<file path="src/rtl/cpu_pipe_ctrl.sv">
// Parametrised multicycle demo CPU: BOOT/FETCH/EXEC/HALTED control with a req/ready
// instruction fetch, GP register file and latched output channels exposed as flat buses.
module cpu_pipe_ctrl #(
   parameter  int DATA_W  = 8,
   parameter  int ADDR_W  = 8,
   parameter  int NREGS   = 4,
   parameter  int NIO     = 2,
   localparam int RIDX_W  = $clog2(NREGS),
   localparam int CH_W    = $clog2(NIO),
   localparam int INSTR_W = 3 + 3*RIDX_W + DATA_W
) (
   input  logic                    clk,
   input  logic                    rst_n,
   input  logic [INSTR_W-1:0]      mem_value,
   input  logic                    mem_ready,
   input  logic [NIO*DATA_W-1:0]   inputs,
   output logic                    mem_req,
   output logic [ADDR_W-1:0]       mem_address,
   output logic [ADDR_W-1:0]       pc,
   output logic                    halt,
   output logic [NIO*DATA_W-1:0]   outputs,
   output logic [NREGS*DATA_W-1:0] regs
);

   typedef enum logic [1:0] {S_BOOT, S_FETCH, S_EXEC, S_HALTED} state_e;
   typedef enum logic [2:0] {
      OP_IN, OP_OUT, OP_ALU, OP_LI, OP_JMP, OP_JZ, OP_HALT, OP_NOP
   } op_e;

   state_e              state_q, state_d;
   logic [ADDR_W-1:0]   pc_q, pc_d;
   logic [ADDR_W-1:0]   addr_q, addr_d;
   logic                req_q, req_d;
   logic                halt_q, halt_d;
   logic [INSTR_W-1:0]  ir_q, ir_d;
   logic [DATA_W-1:0]   regs_q [NREGS];
   logic [DATA_W-1:0]   regs_d [NREGS];
   logic [DATA_W-1:0]   outs_q [NIO];
   logic [DATA_W-1:0]   outs_d [NIO];
   logic [DATA_W-1:0]   in_ch  [NIO];

   op_e                 op;
   logic [RIDX_W-1:0]   rd, rs1, rs2;
   logic [DATA_W-1:0]   imm, rs1_val, rs2_val, alu_res;
   logic [ADDR_W-1:0]   pc_inc, next_pc;

   assign op      = op_e'(ir_q[2:0]);
   assign rd      = ir_q[3 +: RIDX_W];
   assign rs1     = ir_q[3 + RIDX_W +: RIDX_W];
   assign rs2     = ir_q[3 + 2*RIDX_W +: RIDX_W];
   assign imm     = ir_q[3 + 3*RIDX_W +: DATA_W];
   assign rs1_val = regs_q[rs1];
   assign rs2_val = regs_q[rs2];
   assign pc_inc  = pc_q + ADDR_W'(1);

   for (genvar c = 0; c < NIO; c++) begin : g_io
      assign in_ch[c]                    = inputs[c*DATA_W +: DATA_W];
      assign outputs[c*DATA_W +: DATA_W] = outs_q[c];
   end

   for (genvar r = 0; r < NREGS; r++) begin : g_regs
      assign regs[r*DATA_W +: DATA_W] = regs_q[r];
   end

   always_comb begin
      unique case (imm[1:0])
         2'd0:    alu_res = rs1_val + rs2_val;
         2'd1:    alu_res = rs1_val - rs2_val;
         2'd2:    alu_res = rs1_val & rs2_val;
         default: alu_res = rs1_val ^ rs2_val;
      endcase
   end

   always_comb begin
      next_pc = pc_inc;
      if (op == OP_JMP) begin
         next_pc = imm[ADDR_W-1:0];
      end else if (op == OP_JZ && rs1_val == '0) begin
         next_pc = imm[ADDR_W-1:0];
      end
   end

   // NOTE: every _d is given its hold value first, so no path through the case
   // below leaves a variable unassigned and no latch is inferred.
   always_comb begin
      state_d = state_q;
      pc_d    = pc_q;
      addr_d  = addr_q;
      req_d   = req_q;
      halt_d  = halt_q;
      ir_d    = ir_q;
      regs_d  = regs_q;
      outs_d  = outs_q;
      case (state_q)
         S_BOOT: begin
            req_d   = 1'b1;
            addr_d  = pc_q;
            state_d = S_FETCH;
         end
         S_FETCH: begin
            if (mem_ready) begin
               ir_d    = mem_value;
               req_d   = 1'b0;
               state_d = S_EXEC;
            end
         end
         S_EXEC: begin
            if (op == OP_HALT) begin
               halt_d  = 1'b1;
               state_d = S_HALTED;
            end else begin
               pc_d    = next_pc;
               addr_d  = next_pc;
               req_d   = 1'b1;
               state_d = S_FETCH;
            end
            case (op)
               OP_IN:   regs_d[rd] = in_ch[imm[CH_W-1:0]];
               OP_OUT:  outs_d[imm[CH_W-1:0]] = rs1_val;
               OP_ALU:  regs_d[rd] = alu_res;
               OP_LI:   regs_d[rd] = imm;
               default: ;
            endcase
         end
         default: ;
      endcase
   end

   // NOTE: state uses non-blocking assignments so every register samples the
   // pre-edge values; the register file is reset too because it drives the
   // indicator stripes and must read all-zero straight out of reset.
   always_ff @(posedge clk or negedge rst_n) begin
      if (!rst_n) begin
         state_q <= S_BOOT;
         pc_q    <= '0;
         addr_q  <= '0;
         req_q   <= 1'b0;
         halt_q  <= 1'b0;
         ir_q    <= '0;
         for (int r = 0; r < NREGS; r++) regs_q[r] <= '0;
         for (int c = 0; c < NIO; c++)   outs_q[c] <= '0;
      end else begin
         state_q <= state_d;
         pc_q    <= pc_d;
         addr_q  <= addr_d;
         req_q   <= req_d;
         halt_q  <= halt_d;
         ir_q    <= ir_d;
         regs_q  <= regs_d;
         outs_q  <= outs_d;
      end
   end

   assign mem_req     = req_q;
   assign mem_address = addr_q;
   assign pc          = pc_q;
   assign halt        = halt_q;

endmodule

</file>
<file path="config.mk">
export PLATFORM = ihp-sg13g2
export DESIGN_NAME = cpu_pipe_ctrl
export DESIGN_NICKNAME = d
export VERILOG_FILES = /design/src/rtl/cpu_pipe_ctrl.sv
export SDC_FILE = /design/constraint.sdc
export NUM_CORES = 1
export LEC_CHECK = 0
export ABC_AREA = 1
export BUFFER_PORTS_ARGS = -buffer_cell sg13g2_buf_2
export CORE_UTILIZATION = 30
export DETAILED_ROUTE_END_ITERATION = 8
export GPL_TIMING_DRIVEN = 0
export PLACE_DENSITY = 0.5
export SETUP_SLACK_MARGIN = 0.1
export SYNTH_ARGS = -nofsm -noshare
export SYNTH_HDL_FRONTEND = slang
export SYNTH_SLANG_ARGS = --single-unit
</file>
<file path="constraint.sdc">
create_clock -name clk -period 4 [get_ports clk]
set_input_delay 0.2 -clock clk [delete_from_list [all_inputs] [get_ports clk]]
set_output_delay 0.2 -clock clk [all_outputs]
set_load 0.02 [all_outputs]
</file>
==> results.toml, run 1 <==
[run]
maxCapViolCount = 0

[critical_path]
cp_top_family = "buffers and inverters"
crit_buf_inv = 5
end_kind = "flop"
cp.arrival_ps = 2920
path_cells = "buf_16 -> buf_1 -> buf_16 -> buf_1 -> a21oi_1 -> a22oi_1 -> buf_1 -> nor2_1 -> nor2_2 -> xnor2_1 -> xnor2_1 -> nand2_2 -> nand2_2 -> nand2_2 -> nand2_2 -> o21ai_1 -> o21ai_1 -> nand2_1 -> a21o_1 -> a21oi_2"
slowest_delay_ps = 290
critPathCapture = "regs[22]"
rrSetupSlack_ps = 1250
rr_worst_depth = 20
cp.depth = 20
crit_type = "reg -> reg"
reg2reg_from = "ir_q[7]"
cp.required_ps = 4170
cp_slowest_cell = "o21ai_1"
start_kind = "flop"
critPathMostFrequentCell = "nand2_2"
cp_max_fo = 8
startpoint = "ir_q[7]"
worstReg2RegEnd = "regs[22]"

[layout]
antennaDiodeCount = 0
drive_gt1_frac = 0.170
num-nets-final = 1000
area_delta_synth_final_pct = 20.3

[placed_design]
place.gp.congestion = 0.495
dpl.hpwl_um = 25200
portBuffers = 101

[routing]
vias_per_cell = 6.42
drc = 0
wl_per_cell_um = 31.6
drtAntennaViolNets = 0
routed_wl_um = 30800
drtIter0Drc = 341
first_pass_iters = 4
num_vias = 6247

[sta]
timing.final.crit_period_ps = 2750
period_share = 0.687
skew_ps = 7.71
final.setup.tns_ps = 0
rsz0062_at_grt = "false"
max_freq_mhz = 364
tightest_slew_ps = 683
drv_fanout = 1
maxSlewHeadroom = 0.728
final_hold_viol_count = 0
whs_ps = 73.6
slew_violations = 0
finalSetupViolations = 0

[floorplan]
num_tap_cells = 0
fp.dieH_um = 222
io_pins = 102
die_w_um = 222
row_count = 49
start_util = 0.304
die-area_um2 = 49300
core_area_um2 = 34500

[synth]
netlist_area_um2 = 10500
synth_nets = 824
ys_seq_area_frac = 0.397
syn_area_per_cell_um2 = 13.3
ys_seq_elements = 85
netlist_instances = 788
yosysUniqueCellTypes = 30
ys_warn_count = 1

[cts]
cts_setup_buffers = 0
cts_tree = "done"
holdBufCountCts = 0
clockBufferDepth = 2
cts_resized = 0
numCtsBuffers = 17
cts_root_buf = "buf_8"
insertion_delay_ps = 300
clock_sinks = 85
clk_pin_slew_ps = 30
h-tree-depth = 4

[global_routing]
grt_pass1_vias = 6220
grt_pass1_wl_um = 45900
overflow = 0
grt_max_degree = 17
antenna_found_initial = 0
track_usage = 0.0841

[outcome]
violations = "max-fanout violations"
outcome = "complete, but fails checks"

[power]
leakage_nw = 1420
pwr_density_cell_nw_per_um2 = 159
irDropWorstVdd_mv = 4.60

[hold_path]
worstHoldStart = "mem_value[15]"
hold_path_class = "in -> reg"
[synthesized netlist by cell type]
cell type | n | area share
or2_1 | 1 | 0.00087
mux2_1 | 4 | 0.0069
nand4_1 | 1 | 0.0010
nand3_1 | 11 | 0.0095
nor2_2 | 4 | 0.0042
dfrbpq_1 | 85 | 0.40
a21oi_1 | 90 | 0.078
a21oi_2 | 9 | 0.012
inv_8 | 2 | 0.0035
and2_1 | 1 | 0.00087
a22oi_1 | 32 | 0.033
buf_16 | 2 | 0.0087
xnor2_1 | 13 | 0.018
o21ai_1 | 106 | 0.092
nor2_1 | 70 | 0.048
inv_2 | 3 | 0.0021
inv_1 | 76 | 0.039
xor2_1 | 6 | 0.0083
buf_4 | 4 | 0.0055
nor4_1 | 3 | 0.0031
a221oi_1 | 26 | 0.036
buf_2 | 8 | 0.0069
nand2b_1 | 19 | 0.016
buf_1 | 28 | 0.019
nor3_1 | 3 | 0.0026
a21o_1 | 27 | 0.033
nand2_1 | 137 | 0.095
buf_8 | 1 | 0.0022
nand2_2 | 14 | 0.015
nor2b_1 | 2 | 0.0017
[flip-flops by register name, summed over array words and instances, names as in the netlist]
| name | count |
|---|---|
| outputs | 16 |
| ir_q | 17 |
| mem_req | 1 |
| regs | 32 |
| state_q | 2 |
| pc | 8 |
| halt | 1 |
| mem_address | 8 |
[cell usage in the layout (no fill, tap or decap)]
cell	synthesis	routed
nand2_1	137	137
inv_8	2	2
nand2_2	14	14
dfrbpq_1	85	85
nand2b_1	19	19
nor2b_1	2	2
inv_1	76	87
nand3_1	11	11
buf_16	2	18
nor4_1	3	3
a21oi_2	9	9
xor2_1	6	6
nor2_2	4	4
buf_2	8	109
inv_2	3	3
nand4_1	1	1
xnor2_1	13	13
a22oi_1	32	32
nor2_1	70	70
and2_1	1	1
o21ai_1	106	106
or2_1	1	1
buf_4	4	4
a21o_1	27	27
a221oi_1	26	26
a21oi_1	90	90
buf_8	1	2
nor3_1	3	3
mux2_1	4	4
buf_1	28	84
[cell type report]
type                            count  area [um^2]
Buffer                             43          448
Clock buffer                       17          749
Clock inverter                     11         59.9
Fill cell                        2294        21900
Inverter                           81          472
Multi-Input combinational cell    579         5400
Sequential cell                    85         4160
Timing Repair Buffer              157         1320
[per-layer routing]
layer	share of wire	global-route usage	vias up	routed length [um]
Metal5	0.000097	0.0000716	-	3
Metal4	0.056	0.00393	2	1730
Metal3	0.48	0.146	237	14800
Metal2	0.46	0.191	2882	14300
Metal1	-	-	3126	-
[power by group]
group          internal, mW  total, mW  switching [mW]
sequential             1.08       1.08               0
combinational        0.0128     0.0335          0.0205
clock                 0.607      0.902           0.294
[per-stage QoR]
| stage | instances | util | instance area, um^2 | worst slack (ps) | total power, mW |
|---|---|---|---|---|---|
| finish | 973 | 0.366 | 12600 | 1250 | 2.01 |
| global route | 973 | 0.366 | 12600 | 1030 | 2.07 |
| CTS | 973 | 0.366 | 12600 | 1300 | 2.03 |
| detailed placement | 945 | 0.342 | 11800 | 1320 | 1.12 |
| global placement | 889 | 0.331 | 11400 | 1740 | 1.12 |
| floorplan | 788 | - | 10500 | 2170 | 1.09 |
[tightest hold or removal path, delay by kind of cell]
kind                   cells  cell delay [ps]
buffers and inverters      1               50
and+or+nand+nor            1               30
AOI/OAI and AO/OA          1               30
[worst min path at each step]
stage	endpoint	depth (start not counted)
CTS	ir_q[15]	3
floorplan	state_q[1]	2
detailed placement	outputs[14]	2
global route	ir_q[1]	3
finish	ir_q[15]	3
global placement	outputs[2]	2
[cells by family after synthesis]
logic type,share of synthesized area
flops,0.397
xor+xnor,0.0263
compound gates,0.284
buf+inv,0.0877
simple gates,0.198
mux,0.00692
Note: power is estimated with default switching activity, not from simulation.
==> inputs of run 2 (changes only) <==
ABC_AREA = 0   (was 1)
clock period = 2.65 ns   (was 4 ns; I/O delays follow)
==> run 2 against run 1 <==
Compared with the run above:
- the flow still finishes with violations (max-fanout violations)
- non-clock buffer count rose by 39
- global-route usage fell by 0.12 points
- worst hold slack got worse by 48 ps
- first-iteration DRC count rose by 43%
==> results.toml, run 2 <==
[hold_path]
hold_path_class = "in -> reg"

[floorplan]
num_tap_cells = 0
die_w_um = 227
fp.dieH_um = 227
start_util = 0.306
row_count = 50
io_pins = 102
die-area_um2 = 51500
core_area_um2 = 36200

[sta]
finalSetupViolations = 0
maxSlewHeadroom = 0.837
worst_slack_ps = 271
final.setup.tns_ps = 0
period_share = 0.898
max_freq_mhz = 420
drv_fanout = 1
tightest_slew_ps = 409
skew_ps = 5.40
timing.final.crit_period_ps = 2380
slew_violations = 0
final_hold_viol_count = 0
whs_ps = 25.9
rsz0062_at_grt = "false"

[synth]
netlist_instances = 710
yosysTopAreaCell = "dfrbpq_1"
syn_area_per_cell_um2 = 15.6
netlist_area_um2 = 11100
ys_seq_elements = 85
ys_warn_count = 1
synth_common_cells = "111 x o21ai_1, 85 x dfrbpq_1, 76 x nand2_1, 65 x mux2_1, 50 x buf_1"
yosys-top-cells-area = "dfrbpq_1 38%, mux2_1 11%, o21ai_1 9.1%"
yosysTopAreaCellShare = 0.377
ys_seq_area_frac = 0.377
synth_nets = 746
synth_flop_cell = "dfrbpq_1"
yosysUniqueCellTypes = 37
yosysMostFrequentCell = "o21ai_1"

[run]
maxCapViolCount = 0

[layout]
nFillCells = 2338
fin_area_um2 = 13400
num-nets-final = 934
final_cell_mix = "116 x buf_2, 111 x o21ai_1, 100 x buf_1"
antennaDiodeCount = 0
largest_reg_flops = 32
drive_gt1_frac = 0.181
area_delta_synth_final_pct = 21.5
final_common_cell = "buf_2"

[critical_path]
cp_slowest_cell = "mux4_1"
cp_top_family = "buffers and inverters"
cp.required_ps = 2830
end_kind = "flop"
slowest_delay_ps = 250
crit_type = "reg -> reg"
critPathMostFrequentCell = "buf_2"
cp_max_fo = 8
path_cells = "buf_4 -> buf_8 -> mux4_1 -> buf_2 -> buf_4 -> nor4_2 -> a21o_1 -> and3_2 -> buf_1 -> buf_2 -> buf_2 -> buf_2 -> o21ai_1 -> a221oi_1 -> a21o_1"
crit_buf_inv = 8
start_kind = "flop"
cp.arrival_ps = 2560

[routing]
drtIter0Drc = 486
routed_wl_um = 32300
drtAntennaViolNets = 0
vias_per_cell = 6.83
wl_per_cell_um = 35.7
num_vias = 6198
first_pass_iters = 4
drc = 0

[cts]
clk_pin_slew_ps = 30
clock_sinks = 85
numCtsBuffers = 17
cts_tree = "done"
clockBufferDepth = 2
cts_root_buf = "buf_8"
insertion_delay_ps = 300
h-tree-depth = 4

[global_routing]
overflow = 0
antenna_found_initial = 0
grt_max_degree = 17
track_usage = 0.0829
grt_pass1_vias = 6165
grt_pass1_wl_um = 47000

[placed_design]
place_ws_ps = -419
dpl.hpwl_um = 25900
portBuffers = 101
place.gp.congestion = 0.505
place_area_um2 = 12400

[outcome]
violations = "max-fanout violations"
outcome = "complete, but fails checks"
## run 2: cell count changes after synthesis, moves of 17 or more
cell	previous run	this run
a21oi_1	90	27
mux2_1	4	65
nand2_1	137	76
inv_1	76	31
nor2_1	70	35
buf_1	28	50
and2_1	1	22
mux4_1	0	17
## run 2: path summary, 6_finish.rpt
kind / endpoint / from / slack [ps] / cells past startpoint
max reg2reg: mem_address[1] / ir_q[5] / 270 / 15
min reg2reg: mem_address[7] / mem_address[7] / 290 / 2
min in group asynchronous: regs[29] / rst_n / 220 / 2
max in group asynchronous: outputs[4] / rst_n / 1890 / 4
max: mem_address[1] / ir_q[5] / 270 / 15
min: ir_q[10] / mem_value[10] / 30 / 2
## run 2: stage by stage
step | utilization | instances
detailed placement | 0.342 | 867
floorplan | - | 710
global route | 0.371 | 907
CTS | 0.367 | 901
global placement | 0.331 | 811
finish | 0.371 | 907
## run 2: cell families (layout without fill, tap and decap cells)
group,Yosys count,in the layout,share of synthesized area
AND/OR/NAND/NOR,209,209,0.162
buffers and inverters,101,298,0.0765
flip-flops,85,85,0.377
XOR/XNOR,18,18,0.0236
multiplexers,82,82,0.165
AO/OA/AOI/OAI,215,215,0.196
## run 2: area by class of cell
| cell class | count | area [um^2] | share of cell area |
|---|---|---|---|
| plain buffers | 70 | 684 | 0.0509 |
| clock buffers | 17 | 749 | 0.0558 |
| clock inverters | 11 | 59.9 | 0.00446 |
| inverters | 31 | 169 | 0.0126 |
| multi-input cells | 524 | 6080 | 0.453 |
| flip-flops and latches | 85 | 4160 | 0.310 |
| repair buffers | 169 | 1530 | 0.114 |
## run 2: routing by layer
metal,share of wire,vias to the layer above,wire length [um],GRT usage
Metal5,0,-,0,0
Metal4,0.072,0,2310,0.00824
Metal1,-,2998,-,-
Metal2,0.48,2943,15700,0.197
Metal3,0.44,257,14400,0.134
## run 2: worst reg2reg max path, delay by kind of cell (launching register included)
family / cells / stage delay [ps]
AOI/OAI and AO/OA: 4 / 550
DFF: 1 / 170
and+or+nand+nor: 2 / 320
buffers and inverters: 8 / 970
muxes: 1 / 250
## run 2: what timing repair did
item,in CTS,in global routing
pin swaps,3,5
setup buffers,3,5
setup endpoints to repair,32,21
endpoints found under the hold margin,3,1
hold buffers,3,1
gates cloned,0,0
resized for setup,12,13
Power of run 2 is left out: the tool's default activity adds up to more than one toggle a clock period on the data nets, which glitch-free logic cannot reach.
==> inputs of run 3 (changes only) <==
CORE_ASPECT_RATIO = 0.8   (was default)
==> run 3 against run 2 <==
Compared with the run above:
- the flow still finishes with violations (max-fanout violations)
- via count is 1.3% lower
- cell count stayed put
- count of clock-buffer cells in the layout stayed put
- fmax is 0.40% lower
- worst hold slack hardly changed
- global-route usage is 0.29 points higher
- register-to-register slack hardly changed
- critical path depth stayed put
- utilization is 0.34 points lower
==> results.toml, run 3 (synthesis results as in run 2) <==
[cts]
insertion_delay_ps = 310
cts_tree = "done"
cts_root_buf = "buf_8"
h-tree-depth = 4
clk_pin_slew_ps = 30
numCtsBuffers = 17
clock_sinks = 85
clockBufferDepth = 2

[layout]
fin_cells = 907
final_common_cell = "buf_2"
largest_reg_flops = 32
fin_area_um2 = 13400
antennaDiodeCount = 0
drive_gt1_frac = 0.180
num-nets-final = 934
final_cell_mix = "115 x buf_2, 111 x o21ai_1, 103 x buf_1"
area_delta_synth_final_pct = 21.1

[sta]
final_hold_viol_count = 0
drv_fanout = 1
period_share = 0.901
skew_ps = 14.9
finalSetupViolations = 0
rsz0062_at_grt = "true"
slew_violations = 0
worst_slack_ps = 262
maxSlewHeadroom = 0.849
max_freq_mhz = 419
whs_ps = 26.0
tightest_slew_ps = 380
timing.final.crit_period_ps = 2390
final.setup.tns_ps = 0

[power]
pwr_density_cell_nw_per_um2 = 719
leakage_nw = 1510
irDropWorstVdd_mv = 22.7

[critical_path]
cp_max_fo = 8
slowest_delay_ps = 260
end_kind = "flop"
path_cells = "buf_4 -> buf_8 -> mux4_1 -> buf_1 -> buf_4 -> nor4_1 -> a21o_1 -> and3_2 -> buf_1 -> buf_2 -> buf_2 -> buf_2 -> nand3_1 -> a21oi_1 -> a21o_1"
start_kind = "flop"
rr_worst_depth = 15
cp.arrival_ps = 2570
cp_slowest_cell = "mux4_1"
cp.required_ps = 2830
critPathMostFrequentCell = "buf_2"
crit_type = "reg -> reg"

[routing]
drtAntennaViolNets = 0
routed_wl_um = 33500
first_pass_iters = 4
drtIter0Drc = 373
wl_per_cell_um = 36.9
vias_per_cell = 6.74
drc = 0
num_vias = 6115

[placed_design]
place.gp.congestion = 0.488
place_ws_ps = -381
portBuffers = 101
dp.cells = 867
dpl.hpwl_um = 26600
place_area_um2 = 12400

[global_routing]
grt_pass1_vias = 6386
overflow = 0
track_usage = 0.0858
antenna_found_initial = 0
grt_max_degree = 17
grt_pass1_wl_um = 48700

[floorplan]
row_count = 45
start_util = 0.304
fp.dieH_um = 207
die_w_um = 250
die-area_um2 = 51600
core_area_um2 = 36400
io_pins = 102
num_tap_cells = 0

[outcome]
violations = "max-fanout violations"
outcome = "complete, but fails checks"

[hold_path]
hold_depth = 2
hold_path_class = "in -> reg"

[run]
maxCapViolCount = 0
run 3: critical path, delay by kind of cell, from the launching register on:
kind | cells | cell delay [ps]
buf+inv | 8 | 1000
compound gates | 3 | 390
mux | 1 | 260
flops | 1 | 170
simple gates | 3 | 450
run 3: what timing repair did:
action / 4_1_cts / 5_1_grt
hold endpoints to repair: 0 / 1
hold buffers: 0 / 1
resized for setup: 10 / 12
setup buffers: 3 / 8
pin swaps: 3 / 8
setup endpoints to repair: 31 / 19
run 3: final timing paths:
| kind | to | start | slack (ps) |
|---|---|---|---|
| worst min-delay path | ir_q[3] | mem_value[3] | 30 |
| min in group asynchronous | pc[4] | rst_n | 350 |
| worst max-delay path | mem_address[0] | ir_q[5] | 260 |
| worst min register to register | mem_address[2] | mem_address[2] | 290 |
| worst max register to register | mem_address[0] | ir_q[5] | 260 |
| max in group asynchronous | ir_q[7] | rst_n | 1710 |
run 3: through the flow:
stage,power (mW),util
final,9.64,0.368
after global routing,10.2,0.368
after CTS,9.43,0.364
after detailed placement,7.92,0.340
after global placement,7.73,0.329
after floorplan,6.28,-
run 3: area by class of cell:
| class | instances | area [um^2] |
|---|---|---|
| inverter | 31 | 169 |
| multi-input combinational | 524 | 6060 |
| timing repair buffer | 169 | 1520 |
| sequential | 85 | 4170 |
| buffer | 70 | 677 |
| clock buffer | 17 | 749 |
| fill | 2393 | 23000 |
| clock inverter | 11 | 59.9 |
run 3: per-layer routing:
| metal | track usage | vias to the layer above | wire length, um |
|---|---|---|---|
| Metal3 | 0.164 | 165 | 17500 |
| Metal1 | - | 2996 | - |
| Metal5 | 0 | - | 33 |
| Metal2 | 0.180 | 2949 | 15200 |
| Metal4 | 0.000256 | 5 | 791 |
run 3: where the power goes:
part           total, mW  switching [mW]  internal (mW)
Combinational       5.45            3.08           2.37
Clock               1.36           0.447          0.916
Sequential          2.82           0.375           2.45
Total               9.64            3.90           5.73
